===== config.mk =====
export PLATFORM = ihp-sg13g2
export DESIGN_NAME = instr_encoder_loader
export DESIGN_NICKNAME = d
export VERILOG_FILES = /design/src/rtl/instr_encoder_loader.sv
export SDC_FILE = /design/constraint.sdc
export NUM_CORES = 1
export LEC_CHECK = 0
export BUFFER_PORTS_ARGS = -buffer_cell sg13g2_buf_1
export CAP_MARGIN = 20
export CORE_ASPECT_RATIO = 0.5
export CORE_MARGIN = 24
export CORE_UTILIZATION = 38
export DETAILED_ROUTE_END_ITERATION = 6
export HOLD_SLACK_MARGIN = 0.1
export PLACE_DENSITY = 0.65
export SETUP_SLACK_MARGIN = 0.3
export SLEW_MARGIN = 20
export SYNTH_ARGS = -nofsm -noshare
export SYNTH_HDL_FRONTEND = slang
export SYNTH_SLANG_ARGS = --single-unit

===== constraint.sdc =====
create_clock -name clk_i -period 1.6 [get_ports clk_i]
set_clock_uncertainty 0.15 [all_clocks]
set_input_delay 0.32 -clock clk_i [delete_from_list [all_inputs] [get_ports clk_i]]
set_output_delay 0.32 -clock clk_i [all_outputs]
set_load 0.03 [all_outputs]

===== src/rtl/instr_encoder_loader.sv =====
// RV32I instruction encoder and sequential instruction-memory loader.
// Packs format/field beats into 32-bit words and writes them through a one-entry output register.
module instr_encoder_loader #(
  parameter int ADDR_W    = 8,
  parameter int DEPTH     = 256,
  parameter int BASE_ADDR = 0
) (
  input  logic              clk_i,
  input  logic              rst_i,
  input  logic              start_i,
  input  logic              valid_i,
  output logic              ready_o,
  input  logic [2:0]        fmt_i,
  input  logic [4:0]        rd_i,
  input  logic [4:0]        rs1_i,
  input  logic [4:0]        rs2_i,
  input  logic [2:0]        funct3_i,
  input  logic [6:0]        funct7_i,
  input  logic [31:0]       imm_i,
  output logic              we_o,
  output logic [ADDR_W-1:0] waddr_o,
  output logic [31:0]       wdata_o,
  input  logic              mem_ready_i,
  output logic [ADDR_W:0]   count_o,
  output logic              full_o,
  output logic              err_o,
  output logic              done_o
);

  typedef enum logic [1:0] {S_IDLE, S_LOAD, S_FULL} state_t;

  localparam logic [ADDR_W:0]   DEPTH_C = (ADDR_W+1)'(DEPTH);
  localparam logic [ADDR_W-1:0] BASE_C  = ADDR_W'(BASE_ADDR);

  state_t            state_q, state_d;
  logic              we_q, we_d;
  logic [31:0]       wdata_q, wdata_d;
  logic [ADDR_W:0]   count_q, count_d;
  logic              err_q, err_d;
  logic              clr_pend_q, clr_pend_d;

  logic [31:0]       enc;
  logic              rej;
  logic              stall, wr_done, clear_now, room, accept;
  logic [ADDR_W+1:0] outstanding;
  logic              unused_imm;

  assign unused_imm = ^imm_i[31:21];

  always_comb begin
    enc = '0;
    rej = 1'b0;
    case (fmt_i)
      3'd0: enc = {funct7_i, rs2_i, rs1_i, funct3_i, rd_i, 7'b0110011};
      3'd1: enc = {imm_i[11:0], rs1_i, funct3_i, rd_i, 7'b0000011};
      3'd2: enc = {imm_i[11:5], rs2_i, rs1_i, funct3_i, imm_i[4:0], 7'b0100011};
      3'd3: begin
        enc = {imm_i[12], imm_i[10:5], rs2_i, rs1_i, funct3_i, imm_i[4:1], imm_i[11], 7'b1100011};
        rej = imm_i[0];
      end
      3'd4: enc = {imm_i[11:0], rs1_i, funct3_i, rd_i, 7'b0010011};
      3'd5: begin
        enc = {imm_i[20], imm_i[10:1], imm_i[11], imm_i[19:12], rd_i, 7'b1101111};
        rej = imm_i[0];
      end
      default: rej = 1'b1;
    endcase
  end

  assign stall       = we_q & ~mem_ready_i;
  assign wr_done     = we_q & mem_ready_i;
  // A start that arrives while the pending write is stalled is remembered until that write lands.
  assign clear_now   = (start_i | clr_pend_q) & ~stall;
  // Count the in-flight word too, so the session never accepts more than DEPTH words.
  assign outstanding = {1'b0, count_q} + (ADDR_W+2)'(we_q);
  assign room        = outstanding < {1'b0, DEPTH_C};
  assign accept      = valid_i & ready_o;

  always_ff @(posedge clk_i) begin
    if (rst_i) begin
      state_q    <= S_IDLE;
      we_q       <= 1'b0;
      wdata_q    <= '0;
      count_q    <= '0;
      err_q      <= 1'b0;
      clr_pend_q <= 1'b0;
    end else begin
      state_q    <= state_d;
      we_q       <= we_d;
      wdata_q    <= wdata_d;
      count_q    <= count_d;
      err_q      <= err_d;
      clr_pend_q <= clr_pend_d;
    end
  end

  always_comb begin
    state_d = state_q;
    case (state_q)
      S_IDLE: if (clear_now) state_d = S_LOAD;
      S_LOAD: begin
        if (clear_now)
          state_d = S_LOAD;
        else if (wr_done && (count_q + 1'b1) == DEPTH_C)
          state_d = S_FULL;
      end
      S_FULL: if (clear_now) state_d = S_LOAD;
      default: state_d = S_IDLE;
    endcase
  end

  always_comb begin
    ready_o = (state_q == S_LOAD) & ~full_o & ~start_i & ~stall & room;
    done_o  = (state_q == S_FULL);
    full_o  = (count_q == DEPTH_C);
  end

  always_comb begin
    we_d       = we_q;
    wdata_d    = wdata_q;
    count_d    = count_q;
    err_d      = 1'b0;
    clr_pend_d = clr_pend_q;
    if (wr_done) begin
      we_d    = 1'b0;
      count_d = count_q + 1'b1;
    end
    if (accept && !rej) begin
      we_d    = 1'b1;
      wdata_d = enc;
    end
    if (accept && rej)
      err_d = 1'b1;
    if (clear_now) begin
      count_d    = '0;
      clr_pend_d = 1'b0;
    end else if (start_i) begin
      clr_pend_d = 1'b1;
    end
  end

  assign we_o    = we_q;
  assign waddr_o = BASE_C + count_q[ADDR_W-1:0];
  assign wdata_o = wdata_q;
  assign count_o = count_q;
  assign err_o   = err_q;

endmodule


-- Yosys cells after proc, flatten, opt, wreduce, memory -nomap -nowiden
Cells that the tools add are included.
- register bits: 46
- output and inout bits: 54
- logic and storage cells: 54
- add/sub/neg operators: 2
- order comparisons: 1
- eq/ne operators: 11
- mux-type cells: 9
- bitwise gates (word level): 13
- reduce and logical (&&, ||, !) cells: 12
- operator list (cell ; number):
    $pmux 32 s6 ; 1
    $eq 9x9->1 const B ; 2
    $add 9x1->10 ; 1
    $lt 10x9->1 const B ; 1
    $add 9x1->9 const B ; 1
    $and 1x1->1 ; 8
    $eq 3x2->1 const B ; 2
    $eq 3x3->1 const B ; 2
    $mux 2 ; 3
    $reduce_or 2->1 ; 3
    $not 1->1 ; 4
    $pmux 2 s2 ; 1
    $reduce_or 4->1 ; 1
    $eq 3x1->1 const B ; 1
    $logic_and 1x1->1 ; 3
    $logic_not 3->1 ; 1
    $mux 1 ; 3
    $ne 3x3->1 const B ; 1
    $eq 2x1->1 const B ; 1
    $eq 2x2->1 const B ; 1
    $logic_not 2->1 ; 1
    $ne 2x1->1 const B ; 1
    $pmux 1 s2 ; 1
    $reduce_and 2->1 ; 1
    other kinds (3) ; 3

-- Depth between registers and ports, before layout
Gate-level depths: netlist of run 1.
- word-level depth: 9
- gate-level depth with buffers: 8
- depth with buffers taken out: 5

-- Worst setup path after synthesis of run 1
OpenSTA, ideal clock, no wires.
- path kind: register to register
- start: reg count_q[8] (netlist: count_o[8])
- end: reg wdata_q[6] (netlist: wdata_o[6])
- library setup time: 0.123 ns
- data arrival time: 1.042 ns
- setup slack: 0.285 ns
- cell stages (with the launch flop): 8
- buffers on the path: 2
- cells stage by stage: dfrbpq_1 > or2_1 > nor4_2 > and4_1 > buf_8 > buf_16 > nand3_1 > a21oi_1
- word-level cells in the longest chain between the ends: 8
- elaborated cells between the ends (all ways): 10
- RTL lines (item ; line ; source):
    start, declared ; 38 ; logic [ADDR_W:0] count_q, count_d;
    start signal, assigned ; 91 ; count_q <= count_d;
    branches (longest 5 deep; another with $add 9x1->10) ; -- ;
    $and 1x1->1 * ; 113 ; ready_o = (state_q == S_LOAD) & ~full_o & ~start_i & ~stall & room;
    $and 1x1->1 * ; 77 ; assign accept = valid_i & ready_o;
    $logic_and 1x1->1 * ; 128 ; if (accept && !rej) begin
    end signal, assigned ; 90 ; wdata_q <= wdata_d;
    end, declared ; 37 ; logic [31:0] wdata_q, wdata_d;
Mark *: on every way between the ends.
A chain may end at the register's enable or synchronous reset.

-- Final worst setup path of run 1
- start: reg count_q[7] (netlist: count_o[7])
- end: out ready_o
- word-level cells in the longest chain between the ends: 6
- elaborated cells between the ends (all ways): 8
- RTL lines (item ; line ; source):
    branches (longest 5 deep; another with $add 9x1->10) ; -- ;
    $and 1x1->1 * ; 113 ;
    end, declared ; 12 ; output logic ready_o,
Marked as above.

==> metrics.cfg, run 1 <==
[global_routing]
grt_pass1_wl_um=18100
antenna_found_initial=0
track_usage_pct=6.27
grtUsagemetal2_pct=16.2
grt_pass1_vias=2591
overflow=0
metal4_usage_pct=0
top_usage_layer=Metal2
use_metal3_pct=9.67
grt_max_degree=9

[cts]
cts_buffer_depth=2
ctsHtreeMaxLevel=3
cts-root-buf=buf_8
path_clk_slew_ns=0.03
cts_num_sinks=44
numCtsBuffers=9
cts_tree=built
clock_latency_ns=0.17

[power_and_ir_drop]
p_leak_nw=333
ir_worst_vdd_v=0.0115
power.density_mw_per_mm2=394
total_power_mw=2.52

[route]
num_vias=2523
drc=0
antenna_left=0
wirelength_um=12300
drtIter0Drc=119
wl_per_cell_um=25.5
viasPerCell=5.25
first_pass_iters=4

[final_layout]
mostFrequentLayoutCell=buf_1
area_growth_pct=38.7
fillCellCount=623
multiInputGateArea_mm2=0.00225
final_cell_mix=buf_1, tiehi, dfrbpq_1
diodes=0
finalNetCount=544
drive_gt1_share_pct=18.9
seqCellArea_mm2=0.00217

[status]
status=complete, no violations

[timing]
maxSlewHeadroom_pct=90.4
period_share_pct=88.4
max_freq_ghz=0.707
fin_tns_setup_ns=0
maxSlewViolCount=0
setup_violations=0
hold_viol_final=0
min_period_ns=1.41
rsz0062_at_grt=yes
drv_fanout=0
worstMarginPinSlew_ns=0.242

[die]
die-height_um=126
start_util_pct=41.2
tapCellCount=0
ios=119
die_w_um=204
fp.dieArea_mm2=0.0256
rows=19
core_area_mm2=0.0112

[place]
placement.io_buffers=107
gp_congestion=0.601
dpl.hpwl_um=9640

[critical_path]
worstSetupPathType=register to primary output
r2r_end=wdata_o[26]
crit_chain=and4_2 -> nand3_1 -> and2_2 -> buf_8
r2r_slack_ns=0.19
crit_fanout=3
cp.required_ns=1.13
start_kind=register
r2r_cells=9
crit_slowest_cell=dfrbpq_2
crit_end=ready_o
rr_startpoint=count_o[7]
arrival_ns=0.94
worstSetupStartpoint=count_o[7]
cp_slowest_stage_delay_ns=0.19
cp-end-kind=primary output

[synthesis]
syn_avg_cell_area_um2=15.9
synth.distinct_cells=33
ys_top_cells_by_area=dfrbpq_1, nor2_1, nor3_1
yosys_warnings=1
synth_area_mm2=0.00461
yosysSeqAreaShare_pct=46.8
yosys_register_bits=44
synth_top_area_share_pct=46.8
yosys.area.top_type=dfrbpq_1
netlist_instances=289

[hold_path]
min_path_type=register to register

[flow_run]
drv_cap=0

[how the worst min path moves through the flow]
stage | from | end | slack [ns] | cells after the start
after floorplan | state_q[1] | state_q[0] | 0.12 | 1
after global placement | wdata_o[4] | wdata_o[4] | 0.14 | 2
after detailed placement | wdata_o[4] | wdata_o[4] | 0.14 | 2
after CTS | wdata_o[4] | wdata_o[4] | 0.15 | 2
after global routing | wdata_o[6] | wdata_o[6] | 0.17 | 2
final | wdata_o[4] | wdata_o[4] | 0.15 | 2
[registers in the layout, indices dropped and copies added (netlist names)]
name and flops:
clr_pend_q 1, count_o 9, err_o 1, state_q 2
we_o 1, wdata_o 30
[cells in the mapped netlist, drive strengths merged]
cell type,count
nor2,61
dfrbpq,44
buf,30
nor3,23
o21ai,18
a22oi,16
a21oi,11
nand2,11
a221oi,10
nand2b,9
inv,7
and4,6
nand3b,6
xor2,6
and2,5
or2,5
nand3,4
xnor2,4
nand4,3
nor2b,3
mux2,2
nor4,2
and3,1
mux4,1
tiehi,1
[per-layer routing]
| layer | wire length [um] | share of wire (%) |
|---|---|---|
| Metal5 | 0 | 0 |
| Metal2 | 7080 | 58 |
| Metal3 | 5070 | 41 |
| Metal4 | 112 | 0.91 |
[report_power, final]
group | switching [mW] | internal, mW
registers | 0.0118 | 1.53
logic | 0.166 | 0.107
clock network | 0.282 | 0.420
total | 0.460 | 2.06
[cells by family after synthesis]
| logic type | count (synthesis) | share of synthesized area, % |
|---|---|---|
| multiplexers | 3 | 1.62 |
| buffers and inverters | 37 | 9.30 |
| flip-flops | 44 | 46.8 |
| AND/OR/NAND/NOR | 139 | 26.4 |
| XOR/XNOR | 10 | 3.15 |
| other | 1 | 0.158 |
| AO/OA/AOI/OAI | 55 | 12.6 |
[final cells by class]
cell class	count	share of cell area (%)
inverters	7	0.625
clock buffers	9	3.32
repair buffers	166	21.6
tie cells	44	5.00
clock inverters	4	0.341
flip-flops and latches	44	34.0
multi-input cells	207	35.2
[worst max-delay path: cells and delay by family (launching register included)]
family        cells  cell delay [ns]
flops             1             0.19
simple gates      3             0.50
buf+inv           1             0.08
[repair_timing]
| item | in CTS | in global routing |
|---|---|---|
| setup buffers | 21 | 6 |
| hold buffers | 0 | 0 |
| gates resized for setup | 59 | 19 |
| setup endpoints to repair | 31 | 34 |
| pin swaps | 31 | 14 |
[stage by stage]
step / area (um2) / std cells / hold slack [ns] / setup WS (ns) / utilization [%]
finish: 6390 / 481 / 0.149 / 0.185 / 57.2
global route: 6390 / 481 / 0.169 / 0.100 / 57.2
detailed placement: 5590 / 441 / 0.141 / 0.0139 / 50.0
CTS: 6260 / 475 / 0.149 / 0.172 / 56.0
global placement: 5590 / 441 / 0.137 / 0.0731 / 50.0
floorplan: 4920 / 332 / 0.116 / 0.296 / -
Note: power is estimated with default switching activity, not from simulation.
==> run 2, diff against run 1 <==
--- a/config.mk
+++ b/config.mk
@@ -8,3 +8,2 @@
 export BUFFER_PORTS_ARGS = -buffer_cell sg13g2_buf_1
-export CAP_MARGIN = 20
 export CORE_ASPECT_RATIO = 0.5
==> constraint.sdc (replaced) <==
create_clock -name clk_i -period 1.6 [get_ports clk_i]
set_clock_uncertainty 0.15 [all_clocks]
set_input_delay 0.24 -clock clk_i [delete_from_list [all_inputs] [get_ports clk_i]]
set_output_delay 0.24 -clock clk_i [all_outputs]
set_load 0.03 [all_outputs]
==> run 2 against run 1 <==
  * Clock power is 4.1% higher
  * Die area did not move
  * Global-route usage about the same
  * Cell area up 0.28%
  * Sequential cell count unchanged
  * Final cell count increased by 0.62%
  * Via count up 0.63%
  * Combinational power about the same
  * Worst setup slack improved by 0.042 ns
  * Sequential power about the same
  * Sequential share of layout area shrank 0.12 points
  * Wire length shrank 0.33%
==> metrics.cfg, run 2 (same netlist as run 1, synthesis figures left out) <==
[status]
status=complete, no violations

[place]
gp_congestion=0.600
dpl.cell_count=440
dpl.hpwl_um=9880
placement.io_buffers=107
place_area_mm2=0.00557
post-place-ws_ns=0.127

[timing]
min_period_ns=1.37
maxSlewHeadroom_pct=88.0
period_share_pct=85.8
drv_fanout=0
holdWs_ns=0.140
setup_violations=0
worstMarginPinSlew_ns=0.302
fin_tns_setup_ns=0
maxSlewViolCount=0
rsz0062_at_grt=yes
hold_viol_final=0
layout_setup_ws_ns=0.228
max_freq_ghz=0.729

[critical_path]
critPathTopFamily=simple AND/OR/NAND/NOR gates
arrival_ns=0.98
crit_slowest_cell=dfrbpq_2
crit_chain=or2_1 -> nor4_2 -> buf_1 -> and2_1 -> buf_4
timing.critical_path.buf_inv=2
cp.required_ns=1.21
cp-end-kind=primary output
cp_slowest_stage_delay_ns=0.18
r2r_slack_ns=0.26
worstSetupPathType=register to primary output
crit_fanout=3
start_kind=register

[hold_path]
min_path_type=primary input to register

[global_routing]
track_usage_pct=6.27
antenna_found_initial=0
grt_max_degree=9
overflow=0
grt_pass1_vias=2509
grt_pass1_wl_um=17900

[route]
first_pass_iters=4
highest_layer=Metal4
antenna_left=0
num_vias=2539
wl_metal4_um=238
wl_metal3_um=5100
drc=0
viasPerCell=5.25
wirelength_um=12200
wl_metal2_um=6890
drtIter0Drc=168
wl_per_cell_um=25.3

[final_layout]
area_growth_pct=39.1
diodes=0
largest_register_ffs=30
drive_gt1_share_pct=16.3
utilization_pct=57.4
mostFrequentLayoutCell=buf_1
final_cell_mix=buf_1, nor2_1, tiehi
fin_cells=484
fillCellCount=626
final_area_mm2=0.00641
finalNetCount=544

[cts]
path_clk_slew_ns=0.03
numCtsBuffers=9
cts_num_sinks=44
cts_tree=built
cts_buffer_depth=2
cts-root-buf=buf_8
clock_latency_ns=0.17
ctsHtreeMaxLevel=3

[die]
die_w_um=204
start_util_pct=41.2
tapCellCount=0
fp.dieArea_mm2=0.0256
core_area_mm2=0.0112
die-height_um=126
rows=19
ios=119

[power_and_ir_drop]
p_int_mw=2.08
total_power_mw=2.55
switchingPower_uw=466
power.density_mw_per_mm2=398
pwr-share-comb_pct=10.8
pwr-share-seq_pct=60.4
p_clk_share_pct=28.7
power_switching_share_pct=18.3
ir_worst_vdd_v=0.00728
p_leak_nw=331

[flow_run]
drv_cap=0

==> run 2: cell count changes in the layout (fill, tap and decap cells not counted), moves of 2 or more <==
cell,previous run,this run
dlygate4sd3_1,0,2
a21oi_2,1,4
nor2_1,34,47
nand2_2,1,5
nor2_2,27,14
nor3_2,15,9
nor3_1,8,14
buf_2,10,12
nand2_1,10,6
a21oi_1,10,7
buf_1,146,144
==> run 2: area by class of cell <==
cell class	instances	area (um2)	area share, %
sequential	44	2170	33.9
tie	44	319	4.98
multi-input combinational	207	2180	34.1
clock inverter	4	21.8	0.340
timing repair buffer	166	1440	22.4
clock buffer	12	234	3.65
inverter	7	39.9	0.623
==> run 2: path summary, 6_finish.rpt <==
path	end	cells past startpoint	start
worst min register to register	wdata_o[4]	2	wdata_o[4]
worst max-delay path	ready_o	5	count_o[8]
worst max register to register	wdata_o[22]	7	count_o[8]
worst min-delay path	wdata_o[20]	3	rs2_i[0]
==> run 2: layer usage <==
layer,track usage (%),vias to the layer above
Metal4,0,0
Metal2,16.0,1114
Metal5,0,-
Metal3,9.79,48
Metal1,-,1377
==> run 2: what timing repair did <==
item                                   in CTS  in global routing
resized for setup                          23                 47
endpoints found under the hold margin       2                  0
hold buffers                                2                  0
setup buffers                              18                  8
pin swaps                                  13                 27
setup endpoints to repair                  31                 41
==> run 2: worst reg2reg max path: stages (launching register included) <==
cell      delay (ns)
dfrbpq_2        0.18
or2_1           0.12
nor4_2          0.17
nand4_1         0.17
buf_2           0.15
buf_8           0.09
a221oi_1        0.11
nor3_1          0.06
==> run 2: power groups by stage <==
stage	Clock (mW)	Sequential, mW	Combinational, mW
floorplan	0	1.58	0.138
global placement	0	1.55	0.231
detailed placement	0	1.55	0.239
CTS	0.752	1.54	0.256
global route	0.798	1.54	0.304
finish	0.732	1.54	0.275
==> run 3, diff against run 2 <==
Settings changed: ABC_AREA from default to 1, PLACE_DENSITY 0.65 to 0.66.
==> run 3 against run 2 <==
  * Power down 0.25%
  * Sequential power about the same
  * Sequential share of layout area up 0.11 points
  * Area after synthesis down 4.8%
  * First-iteration DRC count down 1.8%
  * Maximum frequency up 4.0%
  * Count of clock-buffer cells in the layout down 3
  * Global-route usage down 0.48 points
  * Synthesized cell count up 9.0%
  * Non-clock buffer count down 15
  * Via count down 6.3%
  * Critical endpoint is now wdata_o[5]
==> metrics.cfg, run 3 <==
[status]
status=complete, no violations

[synthesis]
yosys_register_bits=44
syn_avg_cell_area_um2=13.9
yosys_warnings=1
yosysSeqAreaShare_pct=49.2
synth_top_area_share_pct=49.2
ys.flop_type=dfrbpq_1
yosys.area.top_type=dfrbpq_1
yosys-top-cells-count=nand2_1, nor2_1, dfrbpq_1
synth.distinct_cells=25
yosysMostFrequentCell=nand2_1
synth_area_mm2=0.00438
netlist_instances=315
ys_top_cells_by_area=dfrbpq_1, nand2_1, nor2_1

[cts]
cts-root-buf=buf_8
path_clk_slew_ns=0.03
clock_latency_ns=0.18
cts_tree=built
ctsHtreeMaxLevel=3
numCtsBuffers=9
cts_num_sinks=44
cts_buffer_depth=2

[die]
tapCellCount=0
core_area_mm2=0.0109
start_util_pct=40.2
die_w_um=200
ios=119
fp.dieArea_mm2=0.0248
die-height_um=124
rows=19

[critical_path]
r2r_slack_ns=0.28
cp_slowest_stage_delay_ns=0.18
start_kind=register
worstSetupPathType=register to register
rr_startpoint=state_q[1]
crit_fanout=2
cp.required_ns=1.51
cpMostUsedCell=buf_1
r2r_cells=12
cp-end-kind=register
arrival_ns=1.23
crit_slowest_cell=dfrbpq_2
r2r_end=wdata_o[5]
crit_chain=inv_2 -> nand2_2 -> nor3_2 -> nand3_1 -> buf_4 -> buf_1 -> buf_1 -> buf_1 -> buf_1 -> buf_2 -> nor3_2 -> nor3_2

[place]
dpl.hpwl_um=8650
gp_congestion=0.559
placement.io_buffers=107
dpl.cell_count=470

[power_and_ir_drop]
total_power_mw=2.54
ir_worst_vdd_v=0.00450
p_leak_nw=313
power.density_mw_per_mm2=397

[timing]
min_period_ns=1.32
rsz0062_at_grt=yes
period_share_pct=82.5
setup_violations=0
holdWs_ns=0.127
maxSlewViolCount=0
maxSlewHeadroom_pct=89.7
hold_viol_final=0
fin_tns_setup_ns=0
worstMarginPinSlew_ns=0.258
max_freq_ghz=0.758
drv_fanout=0

[route]
wl_per_cell_um=21.6
wirelength_um=10800
antenna_left=0
viasPerCell=4.74
drtIter0Drc=165
first_pass_iters=4
drc=0
num_vias=2379

[final_layout]
diodes=0
mostFrequentLayoutCell=buf_1
finalNetCount=565
drive_gt1_share_pct=20.5
largest_register_ffs=30
fin_cells=502
final_cell_mix=buf_1, nor2_1, tiehi
area_growth_pct=45.9

[global_routing]
track_usage_pct=5.79
antenna_found_initial=0
overflow=0
grt_max_degree=9
grt_pass1_vias=2471
grt_pass1_wl_um=15900

[hold_path]
worstHoldStart=start_i
hold_path_end=clr_pend_q
hold_depth=3
min_path_type=primary input to register

[flow_run]
drv_cap=0

-- run 3: timing repair --
action,CTS,global route
hold buffers,0,0
resized for setup,22,85
setup buffers,8,11
hold endpoints to repair,0,0
pin swaps,2,13
endpoints found under the setup margin,32,38
-- run 3: layout make-up --
cell class / count / area [um2]
clock inverters: 4 / 21.8
flip-flops and latches: 44 / 2170
fillers: 633 / 4500
inverters: 22 / 134
tie cells: 44 / 319
multi-input cells: 228 / 2080
repair buffers: 151 / 1460
clock buffers: 9 / 212
-- run 3: worst max-delay path by stage --
| stage | start | end | slack, ns |
|---|---|---|---|
| 3_3_place_gp | start_i | wdata_o[20] | 0.05 |
| 5_1_grt | count_o[7] | wdata_o[5] | 0.21 |
| 2_1_floorplan | count_o[8] | wdata_o[3] | 0.35 |
| 3_5_place_dp | start_i | wdata_o[20] | 0.05 |
| 6_report | state_q[1] | wdata_o[5] | 0.28 |
| 4_1_cts | fmt_i[0] | wdata_o[20] | 0.30 |
-- run 3: power by group --
| group | switching [mW] | internal [mW] |
|---|---|---|
| logic | 0.166 | 0.115 |
| registers | 0.0105 | 1.54 |
| clock network | 0.293 | 0.420 |
| total | 0.470 | 2.07 |
-- run 3: critical path, delay by kind of cell, from the launching register on --
| family | cells | cell delay [ns] |
|---|---|---|
| buffers and inverters | 7 | 0.45 |
| flip-flops | 1 | 0.18 |
| AND/OR/NAND/NOR | 5 | 0.42 |
-- run 3: cell families (layout without fill, tap and decap cells) --
kind of cell / after synthesis / after routing / share of synthesized area (%)
buf+inv: 42 / 186 / 8.20
other cells: 1 / 44 / 0.166
simple gates: 192 / 192 / 33.7
flops: 44 / 44 / 49.2
compound gates: 35 / 35 / 8.38
xor+xnor: 1 / 1 / 0.331
-- run 3: metal layers --
metal / routed length, um / up-vias / GRT usage, %
Metal1: - / 1366 / -
Metal2: 5940 / 972 / 14.3
Metal3: 4610 / 39 / 9.34
Metal4: 239 / 2 / 0
Metal5: 39 / - / 0
-- run 3: per-stage QoR --
step / util, % / cell area [um2] / worst slack [ns]
detailed placement: 49.9 / 5430 / 0.0504
finish: 58.7 / 6400 / 0.280
global placement: 49.9 / 5430 / 0.0485
CTS: 53.2 / 5790 / 0.299
floorplan: - / 4700 / 0.349
global route: 58.7 / 6400 / 0.213
